[config.mk]
export PLATFORM = ihp-sg13g2
export DESIGN_NAME = mux_chip_nto1_rr_flat
export DESIGN_NICKNAME = d
export VERILOG_FILES = /design/src/rtl/mux_chip_nto1_rr_if.sv /design/src/rtl/mux_chip_nto1_rr.sv /design/src/flat_wrapper.sv
export SDC_FILE = /design/constraint.sdc
export NUM_CORES = 1
export LEC_CHECK = 0
export BUFFER_PORTS_ARGS = -buffer_cell sg13g2_buf_4
export CAP_MARGIN = 20
export CORE_MARGIN = 22
export CORE_UTILIZATION = 49
export DETAILED_ROUTE_END_ITERATION = 8
export GPL_ROUTABILITY_DRIVEN = 1
export HOLD_SLACK_MARGIN = 0.08
export PLACE_DENSITY_LB_ADDON = 0.1
export SYNTH_ARGS = -nofsm -noshare
export SYNTH_HDL_FRONTEND = slang
export SYNTH_SLANG_ARGS = --single-unit
[constraint.sdc]
create_clock -name clk -period 3.37 [get_ports clk]
set_clock_uncertainty 0.05 [all_clocks]
set_input_delay 0.674 -clock clk [delete_from_list [all_inputs] [get_ports clk]]
set_output_delay 0.674 -clock clk [all_outputs]
set_load 0.01 [all_outputs]
[src/rtl/mux_chip_nto1_rr_if.sv]
// Bundle of the N-to-1 mux producer and consumer handshakes plus mode/select controls.
// The master modport drives the inputs; the mux itself is the slave.
interface mux_chip_nto1_rr_if #(
    parameter int WIDTH    = 16,
    parameter int CHANNELS = 4,
    parameter int SEL_W    = $clog2(CHANNELS)
);
    logic                      mode;
    logic [SEL_W-1:0]          sel;
    logic [CHANNELS*WIDTH-1:0] in_data;
    logic [CHANNELS-1:0]       in_valid;
    logic [CHANNELS-1:0]       in_ready;
    logic [WIDTH-1:0]          out_data;
    logic [SEL_W-1:0]          out_chan;
    logic                      out_valid;
    logic                      out_ready;

    modport master (
        output mode, sel, in_data, in_valid, out_ready,
        input  in_ready, out_data, out_chan, out_valid
    );

    modport slave (
        input  mode, sel, in_data, in_valid, out_ready,
        output in_ready, out_data, out_chan, out_valid
    );
endinterface

[src/rtl/mux_chip_nto1_rr.sv]
// N-to-1 W-bit channel mux with a single-entry registered output, fixed-select or
// round-robin grant, and valid/ready handshakes on every port.
module mux_chip_nto1_rr #(
    parameter int WIDTH    = 16,
    parameter int CHANNELS = 4,
    parameter int SEL_W    = $clog2(CHANNELS)
) (
    input logic               clk,
    input logic               rst_n,
    mux_chip_nto1_rr_if.slave io_bus
);
    logic                r_out_valid;
    logic [WIDTH-1:0]    r_out_data;
    logic [SEL_W-1:0]    r_out_chan;
    logic [SEL_W-1:0]    r_ptr;

    logic                w_can_accept;
    logic                w_gnt_vld;
    logic [SEL_W-1:0]    w_gnt;
    logic [WIDTH-1:0]    w_gnt_data;
    logic [CHANNELS-1:0] w_in_ready;
    logic                w_xfer;

    // Channel index ptr+k modulo CHANNELS; k never exceeds CHANNELS so one subtraction suffices.
    function automatic logic [SEL_W-1:0] rr_idx(input logic [SEL_W-1:0] p, input int k);
        int s;
        s = int'(p) + k;
        if (s >= CHANNELS) s = s - CHANNELS;
        return SEL_W'(s);
    endfunction

    assign w_can_accept = !r_out_valid || io_bus.out_ready;

    always_comb begin
        w_gnt_vld = 1'b0;
        w_gnt     = '0;
        if (!io_bus.mode) begin
            // An out-of-range select matches no channel, so it yields no grant.
            for (int i = 0; i < CHANNELS; i++) begin
                if (io_bus.sel == SEL_W'(i) && io_bus.in_valid[i]) begin
                    w_gnt_vld = 1'b1;
                    w_gnt     = SEL_W'(i);
                end
            end
        end else begin
            for (int k = 1; k <= CHANNELS; k++) begin
                if (!w_gnt_vld && io_bus.in_valid[rr_idx(r_ptr, k)]) begin
                    w_gnt_vld = 1'b1;
                    w_gnt     = rr_idx(r_ptr, k);
                end
            end
        end
    end

    always_comb begin
        w_gnt_data = '0;
        w_in_ready = '0;
        for (int i = 0; i < CHANNELS; i++) begin
            if (w_gnt == SEL_W'(i)) begin
                w_gnt_data    = io_bus.in_data[i*WIDTH +: WIDTH];
                w_in_ready[i] = w_gnt_vld && w_can_accept;
            end
        end
    end

    assign w_xfer = w_gnt_vld && w_can_accept;

    always_ff @(posedge clk or negedge rst_n) begin
        if (!rst_n) begin
            r_out_valid <= 1'b0;
            r_out_data  <= '0;
            r_out_chan  <= '0;
            r_ptr       <= SEL_W'(CHANNELS - 1);
        end else if (w_xfer) begin
            r_out_valid <= 1'b1;
            r_out_data  <= w_gnt_data;
            r_out_chan  <= w_gnt;
            if (io_bus.mode) r_ptr <= w_gnt;
        end else if (io_bus.out_ready) begin
            r_out_valid <= 1'b0;
        end
    end

    assign io_bus.in_ready  = w_in_ready;
    assign io_bus.out_data  = r_out_data;
    assign io_bus.out_chan  = r_out_chan;
    assign io_bus.out_valid = r_out_valid;
endmodule

[src/flat_wrapper.sv]
// flat-port wrapper written by rule: the top's interface ports become plain ports
module mux_chip_nto1_rr_flat 
#(
    parameter int WIDTH    = 16,
    parameter int CHANNELS = 4,
    parameter int SEL_W    = $clog2(CHANNELS)
)
  (clk, rst_n, io_bus_mode, io_bus_sel, io_bus_in_data, io_bus_in_valid, io_bus_out_ready, io_bus_in_ready, io_bus_out_data, io_bus_out_chan, io_bus_out_valid);
  mux_chip_nto1_rr_if #(.WIDTH(WIDTH), .CHANNELS(CHANNELS), .SEL_W(SEL_W)) io_bus_i ();
  input logic clk;
  input logic rst_n;
  input wire logic [$bits(io_bus_i.mode)-1:0] io_bus_mode;
  input wire logic [$bits(io_bus_i.sel)-1:0] io_bus_sel;
  input wire logic [$bits(io_bus_i.in_data)-1:0] io_bus_in_data;
  input wire logic [$bits(io_bus_i.in_valid)-1:0] io_bus_in_valid;
  input wire logic [$bits(io_bus_i.out_ready)-1:0] io_bus_out_ready;
  output wire logic [$bits(io_bus_i.in_ready)-1:0] io_bus_in_ready;
  output wire logic [$bits(io_bus_i.out_data)-1:0] io_bus_out_data;
  output wire logic [$bits(io_bus_i.out_chan)-1:0] io_bus_out_chan;
  output wire logic [$bits(io_bus_i.out_valid)-1:0] io_bus_out_valid;
  assign io_bus_i.mode = io_bus_mode;
  assign io_bus_i.sel = io_bus_sel;
  assign io_bus_i.in_data = io_bus_in_data;
  assign io_bus_i.in_valid = io_bus_in_valid;
  assign io_bus_i.out_ready = io_bus_out_ready;
  assign io_bus_in_ready = io_bus_i.in_ready;
  assign io_bus_out_data = io_bus_i.out_data;
  assign io_bus_out_chan = io_bus_i.out_chan;
  assign io_bus_out_valid = io_bus_i.out_valid;
  mux_chip_nto1_rr #(.WIDTH(WIDTH), .CHANNELS(CHANNELS), .SEL_W(SEL_W)) u_core (.clk(clk), .rst_n(rst_n), .io_bus(io_bus_i));
endmodule
==> results of run 1 <==
## report_power, final
| part | switching, mW | internal, mW |
|---|---|---|
| registers | 0.0295 | 0.432 |
| logic | 0.113 | 0.222 |
| clock network | 0.0548 | 0.0573 |
## layer usage
metal / GRT usage [%] / vias up / part of all wire [%]
Metal5: 0 / - / 0
Metal2: 18.9 / 574 / 54
Metal3: 11.0 / 18 / 44
Metal1: - / 673 / -
Metal4: 0 / 0 / 1.7
## sequential cells by signal (all words and copies together), names as in the netlist
name	count
u_core.io_bus.out_chan	2
u_core.io_bus.out_valid	1
u_core.io_bus.out_data	16
u_core.r_ptr	2
## worst max path at each step
stage,startpoint,to,slack [ns]
finish,io_bus_in_valid[3],io_bus_in_ready[2],0.83
detailed placement,io_bus_in_valid[3],io_bus_in_ready[2],0.83
global placement,io_bus_in_valid[3],io_bus_in_ready[3],0.92
global route,io_bus_in_valid[3],io_bus_in_ready[3],0.72
floorplan,io_bus_sel[1],io_bus_in_ready[0],1.28
CTS,io_bus_in_valid[3],io_bus_in_ready[2],0.82
## cells in the final DEF, fill, tap and decap left out, types with 2 or more instances in the layout
cell type  count
mux2_1        18
mux4_1        16
nand3_1        4
inv_1          7
nor2_1         4
a21oi_1        2
o21ai_1        8
buf_4        101
buf_1         10
nand2b_1       3
mux2_2         2
nor3_1         4
and2_1         2
dfrbpq_1      21
nand2_1        5
a22oi_1        3
## cell type report
class,count,area (µm²),share of cell area [%]
timing repair buffer,106,1470,36.8
multi-input combinational,78,1370,34.4
sequential,21,1030,25.8
clock buffer,5,72.6,1.82
inverter,5,29.0,0.729
clock inverter,3,16.3,0.410
## critical path, stage by stage
cell	delay [ns]
buf_4	0.09
nand2_2	0.07
nor3_1	0.11
a22oi_1	0.08
a22oi_1	0.34
buf_1	0.24
and2_1	0.12
buf_4	0.09
## cell families after synthesis
logic type,after synthesis,share of synthesized area [%]
AOI/OAI and AO/OA,13,4.72
DFF,21,39.4
buffers and inverters,12,8.07
muxes,36,37.4
and+or+nand+nor,29,10.4
## stage by stage
step	util, %	power, mW
after detailed placement	74.8	0.804
after floorplan	-	0.650
final	76.5	0.908
after CTS	76.5	0.917
after global routing	76.5	0.950
after global placement	74.8	0.796
==> summary.txt, run 1 <==
Final layout
  • Layout area overhead: 52.6%
  • Non-filler cells, final: between 200 and 250
  • Net count, final: slightly below 300
  • Fillers: roughly 210
  • Share of layout cells above drive strength 1: 48.6%
  • Antenna diode count: 0
  • Final Cell Area: around 4000 µm²

Clock network
  • Worst skew pair latency: between 0.15 and 0.2 ns
  • CTS tree: built
  • Clk sinks: 21
  • CTS Buf Count: 5
  • Bufs on Longest Clock Path: 2
  • Root cell of the clock tree: buf_4
  • Number of H-tree levels: 2
  • Reg clk slew, reported paths: roughly 0.040 ns
  • Setup bufs post-CTS: 0
  • Count of hold-fix buffers inserted at cts: 0
  • Post-CTS resize count: 0

Worst setup path
  • Endpoint of the worst register-to-register path: u_core.io_bus.out_data[14]$_DFFE_PN0P_
  • R2R Setup Slk: roughly 1.6 ns
  • R2r startpoint: u_core.r_ptr[1]$_DFFE_PN1P_
  • Critical path type: in2out
  • Crit end category: output port
  • Max FO, Critical Path: 8
  • R2R cell count: 7
  • WP data required: ~2.7 ns
  • Worst setup SP type: input pin
  • Arr. time, crit path: roughly 1.8 ns

Timing
  • Pins Over Slew Limit: 0
  • Setup TNS: 0 ns
  • Final setup fails: 0
  • Hold slack final: approximately 0.25 ns
  • Final Critical Period: 2.54 ns
  • Fin crit share: about three quarters
  • Endpoints failing hold: 0
  • Pins over their fanout limit: 0
  • RSZ-0062 raised after global routing: no
  • Max-slew headroom: 83.9%
  • Max Freq: ~0.39 GHz
  • Fin worst setup slack: between 0.8 and 0.9 ns
  • Worst-margin pin slew: about 0.40 ns

Synth
  • YS warnings: 1
  • Most frequent cell after synthesis: dfrbpq_1
  • Mapped Cells: between 100 and 150
  • Post-synth top area cell: dfrbpq_1
  • Synth top cells by count: dfrbpq_1, mux2_1, mux4_1
  • Synthesized area: between 2000 and 3000 µm²
  • FF+latch count, synth: 21
  • Post-Syn Nets: between 150 and 200
  • Yosys cell types: 25
  • Yosys top cell area share: roughly 39%
  • Post-synth top flop: dfrbpq_1
  • Synth top area cells: dfrbpq_1, mux4_1, mux2_1
  • Synthesized area per cell: roughly 24 µm²
  • Post-synthesis sequential area ratio: just under 40%

Routing
  • DR pass1 iterations: 4
  • DRT iter0 DRCs: 60
  • WL Metal3: between 3000 and 4000 µm
  • Routed length on Metal4: approximately 120 µm
  • WL/cell: approximately 32 µm
  • Wl on Metal2: around 3800 µm
  • Vias per std cell: just under 6
  • DR vias: roughly 1300
  • DRC: 0
  • Post-Route WL: slightly above 7000 µm
  • DRT antenna net count: 0

Global routing
  • First-pass GRT wire length: between 10000 and 15000 µm
  • Initial antenna violation count: 0
  • Tot GR Track Use: under 10%
  • Total grt overflow: 0
  • Vias in the first global route: roughly 1400
  • Pin count of the biggest net entering global routing: 9

Die
  • Initial Util: 50.1%
  • Die X-Extent: approximately 120 µm
  • N_taps: 0
  • Die area: ~14000 µm²
  • Core Rows: 19
  • Top-Level Pins: 97
  • CORE AREA: roughly 5200 µm²
  • Die span in y: between 100 and 150 µm

Placement
  • Area of placed instances: about 3900 µm²
  • Routability cong.: approximately 0.61
  • Cells after DPL: between 200 and 250
  • Place WS: approximately 0.83 ns
  • Input/output buffers: 96
  • DPL Wire Length: around 6300 µm

Hold path
  • Worst hold path cell count: 2
  • HP Class: reg2reg
  • Hold EP: u_core.io_bus.out_chan[0]$_DFFE_PN0P_
  • Worst hold start: u_core.io_bus.out_chan[0]$_DFFE_PN0P_

Power and ir drop
  • Leak pwr: between 100 and 150 nW
  • VDD IR-drop max: 1.58 mV
  • Cell Pwr Density: ~230 nW/µm²

Flow run
  • Max Cap Viol: 0

Run status
  • Status: finished, final reports clean
Note: power is estimated with default switching activity, not from simulation.
==> run 2: changes to the inputs <==
--- a/config.mk
+++ b/config.mk
@@ -8,7 +8,7 @@
 export BUFFER_PORTS_ARGS = -buffer_cell sg13g2_buf_4
 export CAP_MARGIN = 20
 export CORE_MARGIN = 22
-export CORE_UTILIZATION = 49
+export CORE_UTILIZATION = 46
 export DETAILED_ROUTE_END_ITERATION = 8
 export GPL_ROUTABILITY_DRIVEN = 1
 export HOLD_SLACK_MARGIN = 0.08
==> constraint.sdc (replaced) <==
create_clock -name clk -period 2.35 [get_ports clk]
set_clock_uncertainty 0.05 [all_clocks]
set_input_delay 0.47 -clock clk [delete_from_list [all_inputs] [get_ports clk]]
set_output_delay 0.47 -clock clk [all_outputs]
set_load 0.01 [all_outputs]
==> run 2 against run 1 <==
Count of clock-buffer cells in the layout did not move. Global-route usage is 0.29 points higher. Die area grew 4.0%. Largest power group unchanged. Wire length is 8.1% higher. Setup slack worse by 0.47 ns. Cell count is the same. Register-to-register slack worse by 1.0 ns. First-iteration DRC count grew 28%. Flip-flop and latch count stayed put. Non-clock buffer count did not move. Largest cell class unchanged. Final area grew 0.46%.
==> summary.txt, run 2 (synthesis gave the netlist of run 1 again) <==
Worst setup path
  • Crit end category: output port
  • Cell family with most CP delay: simple AND/OR/NAND/NOR gates
  • Max FO, Critical Path: 5 (-3)
  • Arr. time, crit path: 1.47 ns (-0.34 ns)
  • Buf+Inv Stages, Crit Path: 2 (-1)
  • Critical path, cell by cell: buf_4 -> mux2_1 -> nand3_1 -> nand4_1 -> nor2_1 -> and2_1 -> buf_4
  • Worst path slowest cell: nand4_1
  • R2r startpoint: u_core.r_ptr[1]$_DFFE_PN1P_
  • Most used cell, CP: buf_4
  • Worst setup SP type: input pin
  • CP startpoint: io_bus_sel[1]
  • Critical path's largest stage delay: 0.32 ns (-0.02 ns)
  • WP data required: 1.83 ns (-0.82 ns)
  • Critical path type: in2out

Clock network
  • Root cell of the clock tree: buf_4
  • Count of hold-fix buffers inserted at cts: 0 (unchanged)
  • Reg clk slew, reported paths: 0.04 ns (about the same)
  • Bufs on Longest Clock Path: 2 (unchanged)
  • CTS Buf Count: 5 (unchanged)
  • Post-CTS resize count: 0 (unchanged)
  • Number of H-tree levels: 2 (unchanged)
  • Clk sinks: 21 (unchanged)
  • CTS tree: built
  • Worst skew pair latency: 0.20 ns (about the same)
  • Setup bufs post-CTS: 0 (unchanged)

Timing
  • Pins Over Slew Limit: 0 (unchanged)
  • Worst-margin pin slew: 0.362 ns (-0.0432 ns)
  • Fin worst setup slack: 0.363 ns (-0.470 ns)
  • Final setup fails: 0 (unchanged)
  • Fin crit share: roughly 85%
  • Max-slew headroom: 85.6% (+1.7 points)
  • Endpoints failing hold: 0 (unchanged)
  • Pins over their fanout limit: 0 (unchanged)
  • Final Critical Period: approximately 2 ns
  • Hold slack final: 0.256 ns (+0.00200 ns)
  • Max Freq: roughly 0.50 GHz
  • Setup TNS: 0 ns (unchanged)
  • RSZ-0062 raised after global routing: no

Final layout
  • Largest register FFs: 16 (unchanged)
  • Fillers: 232 (+12%)
  • Share of layout cells above drive strength 1: 49.5% (+0.92 points)
  • Area of the multi-input gates: 1370 µm² (unchanged)
  • Most frequent cells in the layout: buf_4, dfrbpq_1, mux2_1
  • Net count, final: 291 (unchanged)
  • Antenna diode count: 0 (unchanged)
  • Final Cell Area: 4000 µm² (+0.46%)
  • Layout area overhead: 53.3%
  • Register area: 1030 µm² (unchanged)
  • Commonest non-fill, non-tap cell in the layout: buf_4

Routing
  • DRT iter0 DRCs: 77 (+28%)
  • DR pass1 iterations: 4 (unchanged)
  • DRC: 0 (unchanged)
  • DR vias: 1319 (+4.3%)
  • WL/cell: 35.0 µm (+8.1%)
  • Vias per std cell: 6.05 (+4.3%)
  • DRT antenna net count: 0 (unchanged)
  • Post-Route WL: 7640 µm (+8.1%)

Global routing
  • Tot GR Track Use: 7.50% (+0.29 points)
  • Total grt overflow: 0 (unchanged)
  • Pin count of the biggest net entering global routing: 9 (unchanged)
  • First-pass GRT wire length: 11000 µm (+4.1%)
  • Initial antenna violation count: 0 (unchanged)
  • Vias in the first global route: 1420 (+0.28%)

Placement
  • Routability cong.: 0.599 (-1.1%)
  • Area of placed instances: 3910 µm² (+0.47%)
  • Place WS: 0.284 ns (-0.545 ns)
  • DPL Wire Length: 6740 µm (+6.6%)
  • Input/output buffers: 96 (unchanged)

Hold path
  • Worst hold start: u_core.io_bus.out_chan[0]$_DFFE_PN0P_
  • HP Class: reg2reg

Power and ir drop
  • Leak pwr: 125 nW (+5.9%)
  • VDD IR-drop max: 4.76 mV (+200%)
  • Clk pwr share: 12.8% (+0.5 points)
  • Cell Pwr Density: 329 nW/µm² (+44%)
  • Net switching power: 0.292 mW (+48%)
  • Cell Int Power: 1.02 mW (+44%)
  • Combinational power share: 36.7% (about the same)
  • Sw Ratio: 22.2% (+0.50 points)
  • Seq pwr share: 50.5% (-0.3 points)

Die
  • Die X-Extent: 119 µm (+2.0%)
  • Initial Util: 48.5% (-1.6 points)
  • Die area: 14200 µm² (+4.0%)
  • Core Rows: 19 (unchanged)
  • Top-Level Pins: 97 (unchanged)
  • Die span in y: 119 µm (+2.0%)
  • CORE AREA: 5380 µm² (+3.3%)
  • N_taps: 0 (unchanged)

Run status
  • Status: finished, final reports clean

Flow run
  • Max Cap Viol: 0 (unchanged)
[run 2: cell type report]
| type | count | area share, % |
|---|---|---|
| Clock inverter | 3 | 0.408 |
| Timing Repair Buffer | 106 | 37.1 |
| Clock buffer | 5 | 1.81 |
| Sequential cell | 21 | 25.7 |
| Multi-Input combinational cell | 78 | 34.2 |
| Inverter | 5 | 0.726 |
[run 2: worst paths after layout]
check,cells past startpoint,slack (ns),to
max in group asynchronous,2,1.54,u_core.io_bus.out_data[3]$_DFFE_PN0P_
hold / removal,2,0.26,u_core.io_bus.out_chan[0]$_DFFE_PN0P_
setup reg to reg,9,0.58,u_core.io_bus.out_data[2]$_DFFE_PN0P_
hold reg to reg,2,0.26,u_core.io_bus.out_chan[0]$_DFFE_PN0P_
min in group asynchronous,1,0.44,u_core.io_bus.out_data[1]$_DFFE_PN0P_
setup / recovery,7,0.36,io_bus_in_ready[2]
[run 2: power by group through the flow]
stage	sequential [mW]	combinational, mW	clock [mW]
final	0.664	0.483	0.169
after global routing	0.672	0.514	0.185
after CTS	0.665	0.491	0.170
after detailed placement	0.670	0.490	0
after global placement	0.668	0.476	0
after floorplan	0.677	0.255	0
[run 2: per-layer routing]
layer,vias up,track usage [%],part of all wire [%],wire length [µm]
Metal5,-,0,0,0
Metal4,0,0,1.1,84
Metal3,27,11.3,45,3410
Metal2,620,19.8,54,4140
Metal1,672,-,-,-
[run 2: worst min-delay path, stage by stage, from the launching register on]
cell	delay, ns
dfrbpq_1	0.19
inv_1	0.04
a21oi_1	0.05
[run 2: metrics by stage]
step           cells  utilization [%]  total power [mW]
2_1_floorplan    111                -             0.932
3_3_place_gp     210             72.7              1.14
3_5_place_dp     210             72.7              1.16
4_1_cts          218             74.4              1.33
5_1_grt          218             74.4              1.37
6_report         218             74.4              1.32
==> run 3: changes to the inputs <==
--- a/config.mk
+++ b/config.mk
@@ -5,10 +5,11 @@
 export SDC_FILE = /design/constraint.sdc
 export NUM_CORES = 1
 export LEC_CHECK = 0
+export ABC_AREA = 1
 export BUFFER_PORTS_ARGS = -buffer_cell sg13g2_buf_4
 export CAP_MARGIN = 20
 export CORE_MARGIN = 22
-export CORE_UTILIZATION = 46
+export CORE_UTILIZATION = 49
 export DETAILED_ROUTE_END_ITERATION = 8
 export GPL_ROUTABILITY_DRIVEN = 1
 export HOLD_SLACK_MARGIN = 0.08
==> constraint.sdc (replaced) <==
create_clock -name clk -period 2.05 [get_ports clk]
set_clock_uncertainty 0.05 [all_clocks]
set_input_delay 0.41 -clock clk [delete_from_list [all_inputs] [get_ports clk]]
set_output_delay 0.41 -clock clk [all_outputs]
set_load 0.01 [all_outputs]
==> run 3 against run 2 <==
Sequential share of layout area fell by 4.2 points. Final area increased by 20%. Utilization is 0.77 points higher. Sequential power increased by 36%. First-iteration DRC count rose by 49%. Clock power grew 15%. Setup slack got worse by 0.25 ns. Non-clock buffer count grew 20. Count of clock-buffer cells in the layout unchanged. Combinational power grew to 2.8 times the previous value. Largest cell class is now multi-input gates. Highest routed layer unchanged.
==> summary.txt, run 3 <==
Power and ir drop
  • VDD IR-drop max: 4.49 mV (-5.7%)
  • Leak pwr: 138 nW (+10%)
  • Cell Int Power: 1.57 mW (+53%)
  • Combinational power share: 55.2% (+19 points)
  • Tot Pwr: 2.44 mW (+86%)
  • Cell Pwr Density: 511 nW/µm² (+56%)
  • Seq pwr share: 36.9% (-14 points)
  • Clk pwr share: 7.9% (-4.9 points)
  • Net switching power: 0.876 mW (+200%)
  • Sw Ratio: 35.8% (+14 points)

Die
  • N_taps: 0 (unchanged)
  • Initial Util: 49.9% (+1.4 points)
  • CORE AREA: 6360 µm² (+18%)
  • Core Rows: 21 (+2)
  • Die X-Extent: 125 µm (+4.4%)
  • Die span in y: 125 µm (+4.4%)
  • Die area: 15500 µm² (+8.9%)
  • Top-Level Pins: 97 (unchanged)

Placement
  • DPL Wire Length: 7880 µm (+17%)
  • Cells after DPL: 374 (+78%)
  • Routability cong.: 0.575 (-4.0%)
  • Area of placed instances: 4640 µm² (+19%)
  • Input/output buffers: 96 (unchanged)

Timing
  • Hold slack final: 0.267 ns (+0.0113 ns)
  • Max-slew headroom: 89.9% (+4.3 points)
  • Fin crit share: a little over nine tenths
  • Pins Over Slew Limit: 0 (unchanged)
  • Final Critical Period: just under 2 ns
  • Max Freq: ~0.52 GHz
  • Endpoints failing hold: 0 (unchanged)
  • Worst-margin pin slew: 0.254 ns (-0.107 ns)
  • Pins over their fanout limit: 0 (unchanged)
  • Final setup fails: 0 (unchanged)

Final layout
  • Area of the multi-input gates: 1870 µm² (+37%)
  • Fillers: 306 (+32%)
  • Non-filler cells, final: 384 (+76%)
  • Layout area overhead: 50.6%
  • Final Cell Area: 4780 µm² (+20%)
  • Share of layout cells above drive strength 1: 35.2% (-14 points)
  • Net count, final: 457 (+57%)
  • Register area: 1030 µm² (+0.18%)
  • Largest register FFs: 16 (unchanged)
  • Commonest non-fill, non-tap cell in the layout: buf_4
  • Most frequent cells in the layout: buf_4, nand3_1, nor2_1
  • Antenna diode count: 0 (unchanged)

Worst setup path
  • Max FO, Critical Path: 6 (+1)
  • Worst setup SP type: flip-flop
  • Critical path's largest stage delay: 0.21 ns (-0.11 ns)
  • Worst path slowest cell: dfrbpq_2
  • Critical path type: reg2out
  • WP data required: 1.59 ns (-0.24 ns)
  • Crit end category: output port
  • Critical path, cell by cell: buf_4 -> xor2_1 -> nor2_2 -> nor2_2 -> nand3_1 -> nand3_1 -> nand2_2 -> buf_1 -> nor3_1 -> buf_4
  • Arr. time, crit path: 1.48 ns (about the same)

Global routing
  • Total grt overflow: 0 (unchanged)
  • Pin count of the biggest net entering global routing: 9 (unchanged)
  • Vias in the first global route: 2170 (+53%)
  • First-pass GRT wire length: 14500 µm (+31%)
  • Initial antenna violation count: 0 (unchanged)
  • Tot GR Track Use: 8.45% (+0.95 points)

Routing
  • Post-Route WL: 9320 µm (+22%)
  • DR pass1 iterations: 4 (unchanged)
  • WL Metal3: 3940 µm (+15%)
  • DRC: 0 (unchanged)
  • WL/cell: 24.3 µm (-31%)
  • DRT antenna net count: 0 (unchanged)
  • DR vias: 2177 (+65%)
  • DRT iter0 DRCs: 115 (+49%)
  • Wl on Metal2: 5030 µm (+21%)
  • Routed length on Metal4: 352 µm (+320%)
  • Vias per std cell: 5.67 (-6.3%)
  • Max Used Layer: Metal4

Synth
  • Yosys cell types: 23 (-8.0%)
  • Post-Syn Nets: 339 (+83%)
  • YS warnings: 1 (unchanged)
  • Synth top area cells: dfrbpq_1, nand3_1, nor2_1
  • Synthesized area: 3180 µm² (+22%)
  • Yosys top cell area share: 32.4% (-7.0 points)
  • Synth top cells by count: nand3_1, nor2_1, nand2_1
  • Post-synth top area cell: dfrbpq_1
  • Mapped Cells: 265 (+140%)
  • FF+latch count, synth: 21 (unchanged)
  • Most frequent cell after synthesis: nand3_1
  • Post-synthesis sequential area ratio: 32.4% (-7.0 points)
  • Synthesized area per cell: 12.0 µm² (-49%)
  • Post-synth top flop: dfrbpq_1

Clock network
  • Number of H-tree levels: 2 (unchanged)
  • Root cell of the clock tree: buf_4
  • CTS Buf Count: 5 (unchanged)
  • Count of hold-fix buffers inserted at cts: 0 (unchanged)
  • Clk sinks: 21 (unchanged)
  • Worst skew pair latency: 0.19 ns (about the same)
  • CTS tree: built
  • Bufs on Longest Clock Path: 2 (unchanged)
  • Reg clk slew, reported paths: 0.04 ns (about the same)

Flow run
  • Max Cap Viol: 0 (unchanged)

Hold path
  • HP Class: reg2reg

Run status
  • Status: finished, final reports clean
run 3: cells by family after synthesis:
logic type      Yosys count  synth area share, %
buf+inv                  36                 9.14
compound gates           20                 5.83
flops                    21                 32.4
xor+xnor                  2                0.914
mux                       1                0.571
simple gates            185                 51.1
run 3: cell type report:
class / count / area share [%]
clock buffer: 5 / 1.52
clock inverter: 3 / 0.341
inverter: 21 / 2.50
multi-input combinational: 208 / 39.2
sequential: 21 / 21.5
timing repair buffer: 126 / 34.9
run 3: worst max-delay path: cells and delay by family (launching register included):
kind / cells / cell delay, ns
flops: 1 / 0.21
simple gates: 6 / 0.55
xor+xnor: 1 / 0.16
buf+inv: 3 / 0.37
run 3: final timing paths:
| kind | start | end | slack, ns | cells past startpoint |
|---|---|---|---|---|
| setup / recovery | u_core.r_ptr[0]$_DFFE_PN1P_ | io_bus_in_ready[0] | 0.11 | 10 |
| min in group asynchronous | rst_n | u_core.io_bus.out_data[0]$_DFFE_PN0P_ | 0.37 | 1 |
| hold / removal | u_core.io_bus.out_chan[1]$_DFFE_PN0P_ | u_core.io_bus.out_chan[1]$_DFFE_PN0P_ | 0.27 | 2 |
| max in group asynchronous | rst_n | u_core.io_bus.out_chan[0]$_DFFE_PN0P_ | 1.28 | 2 |
| setup reg to reg | u_core.r_ptr[0]$_DFFE_PN1P_ | u_core.io_bus.out_data[13]$_DFFE_PN0P_ | 0.22 | 15 |
| hold reg to reg | u_core.io_bus.out_chan[1]$_DFFE_PN0P_ | u_core.io_bus.out_chan[1]$_DFFE_PN0P_ | 0.27 | 2 |
run 3: routing by layer:
| metal | GRT usage, % | vias to the layer above |
|---|---|---|
| Metal2 | 22.7 | 983 |
| Metal4 | 0 | 0 |
| Metal5 | 0 | - |
| Metal3 | 12.4 | 60 |
| Metal1 | - | 1134 |
run 3: stage by stage:
stage               setup TNS [ns]  setup slack, ns  util (%)
floorplan                        0            0.286         -
CTS                              0          0.00393      74.3
detailed placement               0           0.0473      72.9
global placement                 0            0.105      72.9
finish                           0            0.111      75.2
global route               -0.0551          -0.0254      75.2
run 3: power groups by stage:
stage	clock network [mW]	registers, mW	logic, mW
6_report	0.194	0.902	1.35
5_1_grt	0.216	0.915	1.49
4_1_cts	0.200	0.904	1.31
3_5_place_dp	0	0.905	1.30
3_3_place_gp	0	0.902	1.28
2_1_floorplan	0	0.918	0.773
run 3: what timing repair did:
| item | 4_1_cts | 5_1_grt |
|---|---|---|
| endpoints found under the setup margin | 2 | 12 |
| pin swaps | 0 | 1 |
| setup buffers | 0 | 2 |
| resized for setup | 1 | 7 |
